--- config.mk ---
export PLATFORM = ihp-sg13g2
export DESIGN_NAME = wb_intercon_n
export DESIGN_NICKNAME = d
export VERILOG_FILES = /design/src/rtl/wb_intercon_n.sv
export SDC_FILE = /design/constraint.sdc
export NUM_CORES = 1
export LEC_CHECK = 0
export BUFFER_PORTS_ARGS = -buffer_cell sg13g2_buf_4
export CAP_MARGIN = 25
export CORE_MARGIN = 25
export CORE_UTILIZATION = 52
export DETAILED_ROUTE_END_ITERATION = 12
export PLACE_DENSITY = 0.95
export SYNTH_ARGS = -nofsm -noshare
export SYNTH_HDL_FRONTEND = slang
export SYNTH_SLANG_ARGS = --single-unit
--- constraint.sdc ---
create_clock -name clk -period 3.4 [get_ports clk]
set_input_delay 0.34 -clock clk [delete_from_list [all_inputs] [get_ports clk]]
set_output_delay 0.34 -clock clk [all_outputs]
set_load 0.02 [all_outputs]
--- src/rtl/wb_intercon_n.sv ---
// Single-master Wishbone interconnect fanning out to N_SLAVE slaves.
// Decode error or timeout ends the transfer with master_ERR.
module wb_intercon_n #(
  parameter int              N_SLAVE  = 8,
  parameter int              DW       = 32,
  parameter int              AW       = 32,
  parameter int              SEL_HI   = 31,
  parameter int              SEL_LO   = 28,
  parameter int              TIMEOUT  = 255,
  parameter logic [DW-1:0]   ERR_DATA = DW'(32'hFFFF_FFFF)
) (
  input  logic                  clk,
  input  logic                  RSTN,
  input  logic                  master_STB,
  input  logic                  master_WE,
  input  logic [AW-1:0]         master_ADDR,
  input  logic [DW-1:0]         master_DAT_I,
  output logic [DW-1:0]         master_DAT_O,
  output logic                  master_ACK,
  output logic                  master_ERR,
  output logic [N_SLAVE-1:0]    slave_STB,
  input  logic [N_SLAVE-1:0]    slave_ACK,
  output logic                  slave_WE,
  output logic [AW-1:0]         slave_ADDR,
  input  logic [N_SLAVE*DW-1:0] slave_DAT_I,
  output logic [DW-1:0]         slave_DAT_O,
  output logic [AW-1:0]         err_addr,
  output logic [7:0]            err_cnt,
  output logic                  err_irq
);

  localparam int IW = SEL_HI - SEL_LO + 1;
  localparam int TW = (TIMEOUT > 1) ? $clog2(TIMEOUT + 1) : 1;
  localparam logic [TW-1:0] T_LAST    = (TIMEOUT > 0) ? TW'(TIMEOUT - 1) : '0;
  localparam logic [31:0]   N_SLAVE_U = 32'(N_SLAVE);

  typedef enum logic [1:0] {IDLE, REQ, RESP, ERR} state_t;

  state_t          state_reg, state_next;
  logic [AW-1:0]   addr_reg, addr_next;
  logic            we_reg, we_next;
  logic [DW-1:0]   wdat_reg, wdat_next;
  logic [IW-1:0]   idx_reg, idx_next;
  logic [TW-1:0]   timer_reg, timer_next;
  logic [DW-1:0]   rdat_reg, rdat_next;
  logic [AW-1:0]   err_addr_reg, err_addr_next;
  logic [7:0]      err_cnt_reg, err_cnt_next;
  logic            err_irq_reg, err_irq_next;

  logic [IW-1:0]      req_idx;
  logic               decode_err;
  logic [N_SLAVE-1:0] stb_vec;
  logic [DW-1:0]      rd_masked [N_SLAVE];
  logic [DW-1:0]      rd_sel;
  logic               ack_sel;
  logic [7:0]         err_cnt_inc;

  assign req_idx     = master_ADDR[SEL_HI:SEL_LO];
  assign decode_err  = 32'(req_idx) >= N_SLAVE_U;
  assign err_cnt_inc = (err_cnt_reg == 8'hFF) ? 8'hFF : err_cnt_reg + 8'd1;

  // Strobe and read-data mux are decoded straight from state, so reset drops them at once.
  generate
    for (genvar gi = 0; gi < N_SLAVE; gi++) begin : g_slave
      assign stb_vec[gi]   = (state_reg == REQ) && (idx_reg == IW'(gi));
      assign rd_masked[gi] = stb_vec[gi] ? slave_DAT_I[gi*DW +: DW] : '0;
    end
  endgenerate

  always_comb begin
    rd_sel = '0;
    for (int k = 0; k < N_SLAVE; k++) rd_sel = rd_sel | rd_masked[k];
  end

  assign ack_sel = |(slave_ACK & stb_vec);

  always_comb begin
    state_next    = state_reg;
    addr_next     = addr_reg;
    we_next       = we_reg;
    wdat_next     = wdat_reg;
    idx_next      = idx_reg;
    timer_next    = timer_reg;
    rdat_next     = rdat_reg;
    err_addr_next = err_addr_reg;
    err_cnt_next  = err_cnt_reg;
    err_irq_next  = 1'b0;
    case (state_reg)
      IDLE: begin
        if (master_STB) begin
          addr_next  = master_ADDR;
          we_next    = master_WE;
          wdat_next  = master_DAT_I;
          idx_next   = req_idx;
          timer_next = '0;
          if (decode_err) begin
            state_next    = ERR;
            rdat_next     = ERR_DATA;
            err_addr_next = master_ADDR;
            err_cnt_next  = err_cnt_inc;
            err_irq_next  = 1'b1;
          end else begin
            state_next = REQ;
          end
        end
      end
      REQ: begin
        // Abort beats everything; a real ACK beats a timeout on the same cycle.
        if (!master_STB) begin
          state_next = IDLE;
        end else if (ack_sel) begin
          rdat_next  = rd_sel;
          state_next = RESP;
        end else if ((TIMEOUT != 0) && (timer_reg == T_LAST)) begin
          state_next    = ERR;
          rdat_next     = ERR_DATA;
          err_addr_next = addr_reg;
          err_cnt_next  = err_cnt_inc;
          err_irq_next  = 1'b1;
        end else begin
          timer_next = timer_reg + TW'(1);
        end
      end
      RESP, ERR: begin
        if (!master_STB) state_next = IDLE;
      end
      default: state_next = IDLE;
    endcase
  end

  always_ff @(posedge clk or negedge RSTN) begin
    if (!RSTN) begin
      state_reg    <= IDLE;
      addr_reg     <= '0;
      we_reg       <= 1'b0;
      wdat_reg     <= '0;
      idx_reg      <= '0;
      timer_reg    <= '0;
      rdat_reg     <= '0;
      err_addr_reg <= '0;
      err_cnt_reg  <= '0;
      err_irq_reg  <= 1'b0;
    end else begin
      state_reg    <= state_next;
      addr_reg     <= addr_next;
      we_reg       <= we_next;
      wdat_reg     <= wdat_next;
      idx_reg      <= idx_next;
      timer_reg    <= timer_next;
      rdat_reg     <= rdat_next;
      err_addr_reg <= err_addr_next;
      err_cnt_reg  <= err_cnt_next;
      err_irq_reg  <= err_irq_next;
    end
  end

  assign slave_STB    = stb_vec;
  assign slave_WE     = we_reg;
  assign slave_ADDR   = addr_reg;
  assign slave_DAT_O  = wdat_reg;
  assign master_DAT_O = rdat_reg;
  assign master_ACK   = (state_reg == RESP) || (state_reg == ERR);
  assign master_ERR   = (state_reg == ERR);
  assign err_addr     = err_addr_reg;
  assign err_cnt      = err_cnt_reg;
  assign err_irq      = err_irq_reg;

endmodule

Word-level counts from Yosys, hierarchy flattened
Cells that the tools add are included.
{"block": "totals", "inputBits": 332, "register_bits": 152, "out_inout_bits": 148}
{"block": "classes", "order_cmp": 1, "n_addsub": 2, "reduce_logical": 19, "n_bitwise": 8, "eq_ne": 21, "n_mux": 45}
{"operator": "two-way mux 32 bit", "n": 18}
{"operator": "OR 32 bit", "n": 7}
{"operator": "case mux 32 bit (2 select lines)", "n": 2}
{"operator": "two-way mux 8 bit", "n": 10}
{"operator": "case mux 8 bit (2 select lines)", "n": 2}
{"operator": "adder 8 x 1 -> 8 bit (second input constant)", "n": 2}
{"operator": "equality test 4 x 3 -> 1 bit (second input constant)", "n": 4}
{"operator": "equality test 8 bit (second input constant)", "n": 2}
{"operator": "two-way mux 2 bit", "n": 6}
{"operator": "inequality test 2 bit (second input constant)", "n": 6}
{"operator": "AND reduction 5 bit", "n": 2}
{"operator": "bitwise AND 8 bit", "n": 1}
{"operator": "equality test 4 x 2 -> 1 bit (second input constant)", "n": 2}
{"operator": "logical AND 1 bit", "n": 8}
{"operator": "OR reduction 8 bit", "n": 1}
{"operator": "case mux 2 bit (3 select lines)", "n": 1}
{"operator": "AND reduction 6 bit", "n": 1}
{"operator": "two-way mux 1 bit", "n": 5}
{"operator": "equality test 2 bit (second input constant)", "n": 2}
{"operator": "equality test 4 x 1 -> 1 bit (second input constant)", "n": 1}
{"operator": ">= comparator 4 bit (second input constant)", "n": 1}
{"operator": "logical NOT 4 bit", "n": 1}
{"operator": "inequality test 4 x 3 -> 1 bit (second input constant)", "n": 1}
{"operator": "inequality test 3 x 2 -> 1 bit (second input constant)", "n": 1}
{"operator": "9 further kinds", "n": 9}

Logic depth before layout (Yosys ltp)
Gate-level depths: netlist (run 1).
{"block": "depth", "ltp_word": 13, "ltp_mapped": 10, "ltp_nobuf": 6}

Worst setup path before layout (run 1)
OpenSTA, ideal clock, no wires.
{"block": "synth_path", "kind": "flip-flop to output port", "from": "reg, netlist name slave_ADDR[28]", "to": "out slave_STB[5]", "required_time_ns": 3.060, "path_stages_with_launch": 7, "slack_ns": 1.988, "arrival_ns": 1.072, "cell_sequence": "dfrbpq_1 > buf_2 > buf_2 > buf_2 > buf_2 > nand3_1 > nor2b_1"}
{"element": "end, declared", "line_no": "21", "text": "output logic [N_SLAVE-1:0] slave_STB,"}

==> results.sh, run 1 <==
export IMPL_fin_crit_sh_pct=64.5
export IMPL_yosys_area_top_type="dfrbpq_1"
export IMPL_wl_um=52400
export IMPL_cellLeakagePower_nw=614
export IMPL_multi_input_area_um2=7260
export IMPL_grt_usage_pct=13.9
export IMPL_mostFrequentLayoutCells="buf_4 (479), mux2_1 (226), dfrbpq_1 (148)"
export IMPL_h_tree_depth=5
export IMPL_dpl_instance_area_um2=22200
export IMPL_synth_compound_area_share_pct=5.79
export IMPL_dp_cells=1199
export IMPL_taps=0
export IMPL_fin_crit_ns=2.19
export IMPL_cts_buffers=49
export IMPL_layout_commonest_cell="buf_4"
export IMPL_syn_area_um2=15400
export IMPL_peakVddDrop_mv=4.55
export IMPL_outcome="finished with violations"
export IMPL_slew_violations=0
export IMPL_seq_area_um2=7250
export IMPL_synth_cells=688
export IMPL_cts_tree="done"
export IMPL_min_path_type="primary input to flip-flop"
export IMPL_io_pins=480
export IMPL_pwr_share_clk_pct=23.0
export IMPL_portBuffers=479
export IMPL_routabilityCongestion=0.701
export IMPL_metal2_length_um=25100
export IMPL_swShare_pct=26.7
export IMPL_synth_avg_cell_area_um2=22.4
export IMPL_postCtsResizedCells=0
export IMPL_synth_ff_type="dfrbpq_1"
export IMPL_vias_per_cell=6.09
export IMPL_drc=0
export IMPL_fmax_mhz=456
export IMPL_wl_metal3_um=26300
export IMPL_setup_viol=0
export IMPL_cap_viol_max_count=0
export IMPL_synth_seq_cells=148
export IMPL_cts_sinks=148
export IMPL_grt_overflow_total=0
export IMPL_r2r_setup_slack_ns=1.21
export IMPL_yosys_warnings=1
export IMPL_synth_xor_area_share_pct=0
export IMPL_synth_fp_nets=1020
export IMPL_start_kind="flip-flop"
export IMPL_first_pass_iters=4
export IMPL_grt_pass1_vias=8492
export IMPL_pwr_share_seq_pct=41.0
export IMPL_grt_max_degree=17
export IMPL_cp_required_ns=3.64
export IMPL_die_area_um2=49300
export IMPL_cts_root_buffer="buf_8"
export IMPL_ctsHoldBuffers=0
export IMPL_p_sw_mw=2.34
export IMPL_cts_reportedPaths_clkPinSlew_ns=0.03
export IMPL_critPathMaxFanout=8
export IMPL_fin_skew_ns=0.00796
export IMPL_dieWidth_um=222
export IMPL_critPathKind="flip-flop to flip-flop"
export IMPL_antenna_found_initial=0
export IMPL_vias=7674
export IMPL_dpl_hpwl_um=44700
export IMPL_fin_nets=1582
export IMPL_synth_comb_area_leader="multiplexers"
export IMPL_antenna_cells=0
export IMPL_combPwrFrac_pct=36.0
export IMPL_violations="max-fanout violations"
export IMPL_stdcell_count=1260
export IMPL_fin_ws_ns=1.21
export IMPL_synthMuxAreaShare_pct=33.8
export IMPL_ant_nets=0
export IMPL_rsz0062_at_grt="false"
export IMPL_cp_arrival_ns=2.44
export IMPL_synth_distinct_cells=32
export IMPL_ys_seq_area_share_pct=47.1
export IMPL_coreArea_um2=29100
export IMPL_hold_viol_final=0
export IMPL_wl_per_cell_um=41.6
export IMPL_drv_fanout=1
export IMPL_hold_ws_ns=0.150
export IMPL_post_route_cell_area_um2=23800
export IMPL_worst_pin_slew_ns=0.379
export IMPL_drive_above_1_share_pct=42.6
export IMPL_rows=45
export IMPL_postCtsSetupBuffers=0
export IMPL_fillCellCount=970
export IMPL_drt_iter0_drc=490
export IMPL_dieHeight_um=222
export IMPL_synthTopCellsByArea="dfrbpq_1 (47%), mux2_1 (27%), mux4_1 (7.2%), a22oi_1 (2.6%), nand3_1 (1.8%)"
export IMPL_setup_tns_ns=0
export IMPL_clock_latency_ns=0.36
export IMPL_p_int_mw=6.42
export IMPL_grt_pass1_wl_um=73200
export IMPL_power_density_nw_per_um2=369
export IMPL_clk_path_buf_depth=3
export IMPL_route_metal4_wl_um=1040
export IMPL_start_util_pct=52.8
export IMPL_dpl_worst_slack_ns=1.23
export IMPL_end_kind="flip-flop"
export IMPL_area_delta_synth_final_pct=54.4
export IMPL_synth_simple_area_share_pct=7.58
export IMPL_max_slew_margin_pct=84.9
export IMPL_synth_top_area_share_pct=47.1
critical path, cell delays in order (launching register included):
cell and delay [ns]:
dfrbpq_1 0.24, buf_2 0.17, buf_1 0.18, buf_1 0.21, buf_1 0.25, buf_1 0.25
buf_1 0.25, mux2_1 0.21, a22oi_1 0.09, nand3_1 0.11, mux2_1 0.13
layer usage:
metal / track usage [%] / part of all wire [%] / up-vias
Metal2: 31.4 / 48 / 3657
Metal1: - / - / 3847
Metal5: 0 / 0.0019 / -
Metal4: 0.163 / 2.0 / 2
Metal3: 24.7 / 50 / 168
power by group through the flow:
stage | Combinational [mW] | Sequential, mW | Clock (mW)
2_1_floorplan | 1.45 | 3.86 | 0
3_3_place_gp | 3.08 | 3.57 | 0
3_5_place_dp | 3.14 | 3.60 | 0
4_1_cts | 3.15 | 3.60 | 2.02
5_1_grt | 3.32 | 3.66 | 2.11
6_report | 3.16 | 3.60 | 2.01
cells in the mapped netlist, drive strengths merged, types with 10 or more instances:
cell type / number
dfrbpq: 148
nand3: 30
buf: 61
a221oi: 11
mux2: 226
nand2: 36
inv: 11
mux4: 29
nor2b: 12
o21ai: 27
nor2: 15
and2: 10
a22oi: 37
path summary, 6_finish.rpt:
path / start / end / cells past startpoint
setup / recovery: slave_ADDR[28]$_DFFE_PN0P_ / master_DAT_O[13]$_DFFE_PN0P_ / 10
hold / removal: master_STB / state_reg[0]$_DFFE_PN0P_ / 3
setup reg to reg: slave_ADDR[28]$_DFFE_PN0P_ / master_DAT_O[13]$_DFFE_PN0P_ / 10
hold reg to reg: master_DAT_O[11]$_DFFE_PN0P_ / master_DAT_O[11]$_DFFE_PN0P_ / 2
max in group asynchronous: RSTN / slave_DAT_O[27]$_DFFE_PN0P_ / 5
min in group asynchronous: RSTN / master_DAT_O[8]$_DFFE_PN0P_ / 1
metrics by stage:
step | util (%) | power, mW
final | 81.6 | 8.77
after global routing | 81.6 | 9.08
after CTS | 81.6 | 8.77
after detailed placement | 76.2 | 6.73
after global placement | 76.2 | 6.65
after floorplan | - | 5.31
final cells by class:
class | instances | share of cell area (%)
repair buffers | 572 | 32.1
inverters | 11 | 0.252
clock inverters | 12 | 0.275
flip-flops and latches | 148 | 30.5
multi-input cells | 468 | 30.6
clock buffers | 49 | 6.33
kinds of logic after synthesis:
family | count (synthesis)
AOI/OAI and AO/OA | 84
buffers and inverters | 72
DFF | 148
muxes | 255
and+or+nand+nor | 129
No activity file was read; power rests on OpenSTA's default activity.
==> run 2, diff against run 1 <==
- CORE_UTILIZATION: 52 -> 48
- PLACE_DENSITY: 0.95 -> 0.9
- clock period: 3.4 -> 2.2 ns (I/O delays scaled with it)
==> run 2 against run 1 <==
  * The flow still finishes with violations (max-fanout violations)
  * Clock-buffer cell count stayed put
  * Cell area is 0.34% higher
  * Total power is 55% higher
  * Critical path type unchanged
  * Largest cell class unchanged
  * Largest power group unchanged
==> results.sh, run 2 (same netlist as run 1, synthesis figures left out) <==
export IMPL_outcome="finished with violations"
export IMPL_violations="max-fanout violations"
export IMPL_cts_root_buffer="buf_8"
export IMPL_slew_violations=0
export IMPL_postCtsResizedCells=0
export IMPL_first_pass_iters=4
export IMPL_rows=46
export IMPL_worst_pin_slew_ns=0.444
export IMPL_wl_per_cell_um=42.0
export IMPL_grt_overflow_total=0
export IMPL_route_metal4_wl_um=1450
export IMPL_cap_viol_max_count=0
export IMPL_clk_path_buf_depth=3
export IMPL_combPwrFrac_pct=36.0
export IMPL_clock_latency_ns=0.37
export IMPL_drv_fanout=1
export IMPL_die_area_um2=52500
export IMPL_vias=7724
export IMPL_fmax_mhz=517
export IMPL_startpoint="slave_ADDR[30]$_DFFE_PN0P_"
export IMPL_setup_tns_ns=0
export IMPL_hold_ws_ns=0.0250
export IMPL_grt_pass1_vias=8421
export IMPL_r2r_start="slave_ADDR[30]$_DFFE_PN0P_"
export IMPL_cellLeakagePower_nw=724
export IMPL_fin_crit_sh_pct=87.9
export IMPL_area_delta_synth_final_pct=55.0
export IMPL_start_util_pct=49.6
export IMPL_seq_area_um2=7250
export IMPL_critPathKind="flip-flop to flip-flop"
export IMPL_pwr_share_seq_pct=40.8
export IMPL_r2r_end="master_DAT_O[19]$_DFFE_PN0P_"
export IMPL_metal2_length_um=24900
export IMPL_p_int_mw=9.95
export IMPL_end_kind="flip-flop"
export IMPL_antenna_found_initial=0
export IMPL_fillCellCount=1151
export IMPL_grt_usage_pct=13.2
export IMPL_routabilityCongestion=0.708
export IMPL_hold_viol_final=0
export IMPL_peakVddDrop_mv=8.31
export IMPL_setup_viol=0
export IMPL_swShare_pct=26.9
export IMPL_rsz0062_at_grt="false"
export IMPL_wl_um=53200
export IMPL_worstSetupEndpoint="master_DAT_O[19]$_DFFE_PN0P_"
export IMPL_drive_above_1_share_pct=43.3
export IMPL_fin_nets=1589
export IMPL_max_slew_margin_pct=82.3
export IMPL_fin_skew_ns=0.00592
export IMPL_cp_required_ns=2.45
export IMPL_p_sw_mw=3.65
export IMPL_start_kind="flip-flop"
export IMPL_cts_reportedPaths_clkPinSlew_ns=0.03
export IMPL_r2r_setup_slack_ns=0.27
export IMPL_h_tree_depth=5
export IMPL_layout_commonest_cell="buf_4"
export IMPL_drt_iter0_drc=416
export IMPL_cts_sinks=148
export IMPL_grt_max_degree=17
export IMPL_cts_tree="done"
export IMPL_cp_arrival_ns=2.18
export IMPL_dieHeight_um=229
export IMPL_dieWidth_um=229
export IMPL_power_density_nw_per_um2=570
export IMPL_rr_worst_depth=8
export IMPL_dpl_hpwl_um=44900
export IMPL_vias_per_cell=6.10
export IMPL_multi_input_area_um2=7260
export IMPL_ant_nets=0
export IMPL_finalPower_mw=13.6
export IMPL_antenna_cells=0
export IMPL_fin_crit_ns=1.93
export IMPL_ctsHoldBuffers=0
export IMPL_grt_pass1_wl_um=73100
export IMPL_postCtsSetupBuffers=0
export IMPL_io_pins=480
export IMPL_coreArea_um2=31000
export IMPL_wl_metal3_um=26800
export IMPL_mostFrequentLayoutCells="buf_4 (481), mux2_1 (226), dfrbpq_1 (148)"
export IMPL_portBuffers=479
export IMPL_critPathMaxFanout=8
export IMPL_min_path_type="primary input to flip-flop"
export IMPL_drc=0
export IMPL_taps=0
export IMPL_pwr_share_clk_pct=23.2
export IMPL_cts_buffers=49
-- run 2: metal layers --
metal	global-route usage, %	part of all wire (%)	up-vias
Metal5	0	0.049	-
Metal2	29.4	47	3640
Metal4	0.311	2.7	4
Metal1	-	-	3866
Metal3	23.4	50	214
-- run 2: worst min path at each step --
stage | startpoint | to | slack (ns) | depth (start not counted)
3_3_place_gp | master_DAT_O[14]$_DFFE_PN0P_ | master_DAT_O[14]$_DFFE_PN0P_ | 0.27 | 2
5_1_grt | master_DAT_I[24] | slave_DAT_O[24]$_DFFE_PN0P_ | 0.008 | 2
4_1_cts | master_DAT_I[20] | slave_DAT_O[20]$_DFFE_PN0P_ | 0.01 | 2
6_report | master_STB | state_reg[0]$_DFFE_PN0P_ | 0.03 | 3
2_1_floorplan | timer_reg[6]$_DFFE_PN0P_ | timer_reg[6]$_DFFE_PN0P_ | 0.28 | 1
3_5_place_dp | master_DAT_O[9]$_DFFE_PN0P_ | master_DAT_O[9]$_DFFE_PN0P_ | 0.28 | 2
-- run 2: power groups by stage --
stage / combinational [mW] / clock [mW] / sequential [mW]
finish: 4.89 / 3.16 / 5.55
global route: 5.16 / 3.28 / 5.64
CTS: 4.91 / 3.16 / 5.55
detailed placement: 4.87 / 0 / 5.56
global placement: 4.79 / 0 / 5.51
floorplan: 2.24 / 0 / 5.97
-- run 2: per-stage QoR --
| stage | instance area (um^2) | util, % | setup slack, ns | cells |
|---|---|---|---|---|
| floorplan | 15400 | - | 0.805 | 688 |
| global placement | 22300 | 71.8 | 0.353 | 1206 |
| detailed placement | 22300 | 71.8 | 0.314 | 1206 |
| CTS | 23900 | 76.8 | 0.291 | 1267 |
| global route | 23900 | 76.8 | 0.196 | 1267 |
| finish | 23900 | 76.8 | 0.267 | 1267 |
-- run 2: layout make-up --
cell class	instances	area share (%)
repair buffers	579	32.3
multi-input cells	468	30.5
flip-flops and latches	148	30.4
clock buffers	49	6.31
clock inverters	12	0.274
inverters	11	0.251
-- run 2: critical path, cell delays in order (launching register included) --
cell      delay [ns]
dfrbpq_1        0.28
buf_1           0.24
buf_1           0.26
buf_1           0.23
buf_1           0.21
mux4_1          0.26
a22oi_1         0.10
nand3_1         0.10
mux2_1          0.13
==> run 3, diff against run 2 <==
- ABC_AREA: not set -> 1
- CAP_MARGIN: 25 -> not set
==> run 3 against run 2 <==
  * The run still ends with max-fanout violations unresolved
  * Routed wire length is 11% higher
  * Cell area fell by 1.6%
  * Sequential cell count unchanged
  * Total power up 5.1%
  * Clock skew grew 0.0046 ns
  * Non-clock buffer count rose by 14
  * Critical endpoint is now err_cnt[5]$_DFFE_PN0P_
==> results.sh, run 3 <==
export IMPL_worst_pin_slew_ns=0.380
export IMPL_p_sw_mw=4.48
export IMPL_synth_distinct_cells=30
export IMPL_rows=46
export IMPL_combPwrFrac_pct=36.4
export IMPL_fin_nets=1915
export IMPL_rr_worst_depth=12
export IMPL_yosys_warnings=1
export IMPL_slew_violations=0
export IMPL_peakVddDrop_mv=6.64
export IMPL_fin_skew_ns=0.0105
export IMPL_h_tree_depth=5
export IMPL_end_kind="flip-flop"
export IMPL_p_int_mw=9.83
export IMPL_synthTopCellsByArea="dfrbpq_1 (48%), nand2_1 (11%), a22oi_1 (5.9%), o21ai_1 (5.3%), mux2_1 (4.1%)"
export IMPL_io_pins=480
export IMPL_min_from="master_ADDR[25]"
export IMPL_wl_per_cell_um=37.2
export IMPL_hold_viol_final=0
export IMPL_wl_metal3_um=28000
export IMPL_setup_viol=0
export IMPL_outcome="finished with violations"
export IMPL_cp_common_cell="nand2_2"
export IMPL_postCtsSetupBuffers=0
export IMPL_synth_ff_type="dfrbpq_1"
export IMPL_ctsHoldBuffers=0
export IMPL_synth_seq_cells=148
export IMPL_pwr_share_seq_pct=41.6
export IMPL_first_pass_iters=5
export IMPL_synth_fp_nets=1339
export IMPL_yosys_area_top_type="dfrbpq_1"
export IMPL_dieWidth_um=227
export IMPL_clock_latency_ns=0.37
export IMPL_setup_tns_ns=0
export IMPL_antenna_cells=0
export IMPL_fin_crit_ns=2.06
export IMPL_cts_tree="done"
export IMPL_ys_seq_area_share_pct=48.3
export IMPL_synthTopCellsByCount="nand2_1 (236), dfrbpq_1 (148), o21ai_1 (87), inv_1 (82), a22oi_1 (81)"
export IMPL_die_area_um2=51500
export IMPL_fmax_mhz=487
export IMPL_drv_fanout=1
export IMPL_swShare_pct=31.3
export IMPL_vias=9988
export IMPL_cts_buffers=49
export IMPL_power_density_nw_per_um2=609
export IMPL_drive_above_1_share_pct=34.6
export IMPL_r2r_end="err_cnt[5]$_DFFE_PN0P_"
export IMPL_stdcell_count=1593
export IMPL_taps=0
export IMPL_grt_pass1_vias=9822
export IMPL_coreArea_um2=30600
export IMPL_grt_usage_pct=14.9
export IMPL_syn_area_um2=15000
export IMPL_ant_nets=0
export IMPL_dpl_instance_area_um2=21900
export IMPL_metal2_length_um=27300
export IMPL_fillCellCount=1211
export IMPL_layout_commonest_cell="buf_4"
export IMPL_r2r_setup_slack_ns=0.15
export IMPL_routabilityCongestion=0.691
export IMPL_critPathKind="flip-flop to flip-flop"
export IMPL_route_metal4_wl_um=3760
export IMPL_slowest_stage="nand3_1"
export IMPL_violations="max-fanout violations"
export IMPL_r2r_start="state_reg[0]$_DFFE_PN0P_"
export IMPL_rsz0062_at_grt="false"
export IMPL_cp_arrival_ns=2.28
export IMPL_grt_overflow_total=0
export IMPL_start_util_pct=49.0
export IMPL_max_slew_margin_pct=84.8
export IMPL_seq_area_um2=7250
export IMPL_wl_um=59300
export IMPL_area_delta_synth_final_pct=56.3
export IMPL_max_stage_delay_ns=0.28
export IMPL_post_route_cell_area_um2=23500
export IMPL_pwr_share_clk_pct=22.0
export IMPL_min_path_type="primary input to flip-flop"
export IMPL_dpl_worst_slack_ns=0.235
export IMPL_cellLeakagePower_nw=704
export IMPL_yosysMostFrequentCell="nand2_1"
export IMPL_drc=0
export IMPL_hold_end="slave_ADDR[25]$_DFFE_PN0P_"
export IMPL_critPathMaxFanout=8
export IMPL_dieHeight_um=227
export IMPL_cp_required_ns=2.43
export IMPL_synth_top_area_share_pct=48.3
export IMPL_dp_cells=1532
export IMPL_antenna_found_initial=0
export IMPL_cts_root_buffer="buf_8"
export IMPL_synth_avg_cell_area_um2=14.9
export IMPL_multi_input_area_um2=6380
export IMPL_fin_ws_ns=0.145
export IMPL_clk_path_buf_depth=3
export IMPL_start_kind="flip-flop"
export IMPL_fin_crit_sh_pct=93.4
export IMPL_holdPathStages=3
export IMPL_dpl_hpwl_um=47800
export IMPL_cts_reportedPaths_clkPinSlew_ns=0.03
export IMPL_postCtsResizedCells=0
export IMPL_cts_sinks=148
export IMPL_grt_pass1_wl_um=83000
export IMPL_cap_viol_max_count=0
export IMPL_grt_max_degree=17
export IMPL_drt_iter0_drc=706
export IMPL_mostFrequentLayoutCells="buf_4 (479), nand2_1 (236), dfrbpq_1 (148)"
export IMPL_portBuffers=479
export IMPL_crit_chain="nand3_1, inv_1, nand2_2, o21ai_1, nor2_2, nand2_2, nor2_2, nand2_2, buf_1, buf_1, nand2_1, o21ai_1"
export IMPL_vias_per_cell=6.27
export IMPL_synth_cells=1007
## run 3: changes by cell type after synthesis, moves of 44 or more
cell     before  now
o21ai_1      27   87
a22oi_1      37   81
mux2_1      226   34
a21oi_1       8   57
nand2_1      35  236
inv_1        11   82
nor2_1       12   72
## run 3: worst max path at each step
stage | start | end | cells after the start
2_1_floorplan | state_reg[1]$_DFFE_PN0P_ | err_addr[0]$_DFFE_PN0P_ | 15
3_3_place_gp | state_reg[1]$_DFFE_PN0P_ | err_addr[7]$_DFFE_PN0P_ | 13
3_5_place_dp | state_reg[0]$_DFFE_PN0P_ | err_addr[16]$_DFFE_PN0P_ | 12
4_1_cts | state_reg[0]$_DFFE_PN0P_ | slave_STB[0] | 6
5_1_grt | state_reg[0]$_DFFE_PN0P_ | slave_STB[0] | 6
6_report | state_reg[0]$_DFFE_PN0P_ | err_cnt[5]$_DFFE_PN0P_ | 12
## run 3: per-stage QoR
step	hold slack [ns]	util [%]	total power, mW
floorplan	0.262	-	8.42
global placement	0.276	71.5	10.7
detailed placement	0.279	71.5	10.9
CTS	0.0273	76.6	14.2
global route	0.0191	76.6	14.8
finish	0.0429	76.6	14.3
## run 3: cell type report
| type | count | area share [%] |
|---|---|---|
| multi-input cells | 703 | 27.2 |
| inverters | 88 | 2.10 |
| clock inverters | 12 | 0.278 |
| flip-flops and latches | 148 | 30.9 |
| clock buffers | 49 | 6.41 |
| repair buffers | 593 | 33.2 |
## run 3: kinds of logic (layout without fill, tap and decap cells)
logic type / Yosys count / in the layout / share of synthesized area [%]
flops: 148 / 148 / 48.3
simple gates: 442 / 442 / 23.6
mux: 34 / 34 / 4.11
xor+xnor: 1 / 1 / 0.0967
buf+inv: 156 / 742 / 9.25
compound gates: 226 / 226 / 14.7
## run 3: worst max-delay path, delay by kind of cell, from the launching register on
kind | cells | cell delay (ns)
DFF | 1 | 0.24
buffers and inverters | 3 | 0.56
and+or+nand+nor | 7 | 0.91
AOI/OAI and AO/OA | 2 | 0.21
## run 3: per-layer routing
layer   up-vias  global-route usage, %  part of all wire (%)
Metal3      507                   24.5                    47
Metal1     4650                      -                     -
Metal5        -                 0.0609                  0.32
Metal4       12                  0.767                   6.3
Metal2     4819                   35.4                    46
## run 3: power groups by stage
stage / clock network (mW) / registers, mW / logic (mW)
after floorplan: 0 / 6.42 / 2.00
after global placement: 0 / 5.88 / 4.87
after detailed placement: 0 / 5.93 / 5.01
after CTS: 3.14 / 5.95 / 5.16
after global routing: 3.27 / 6.04 / 5.52
final: 3.15 / 5.95 / 5.20
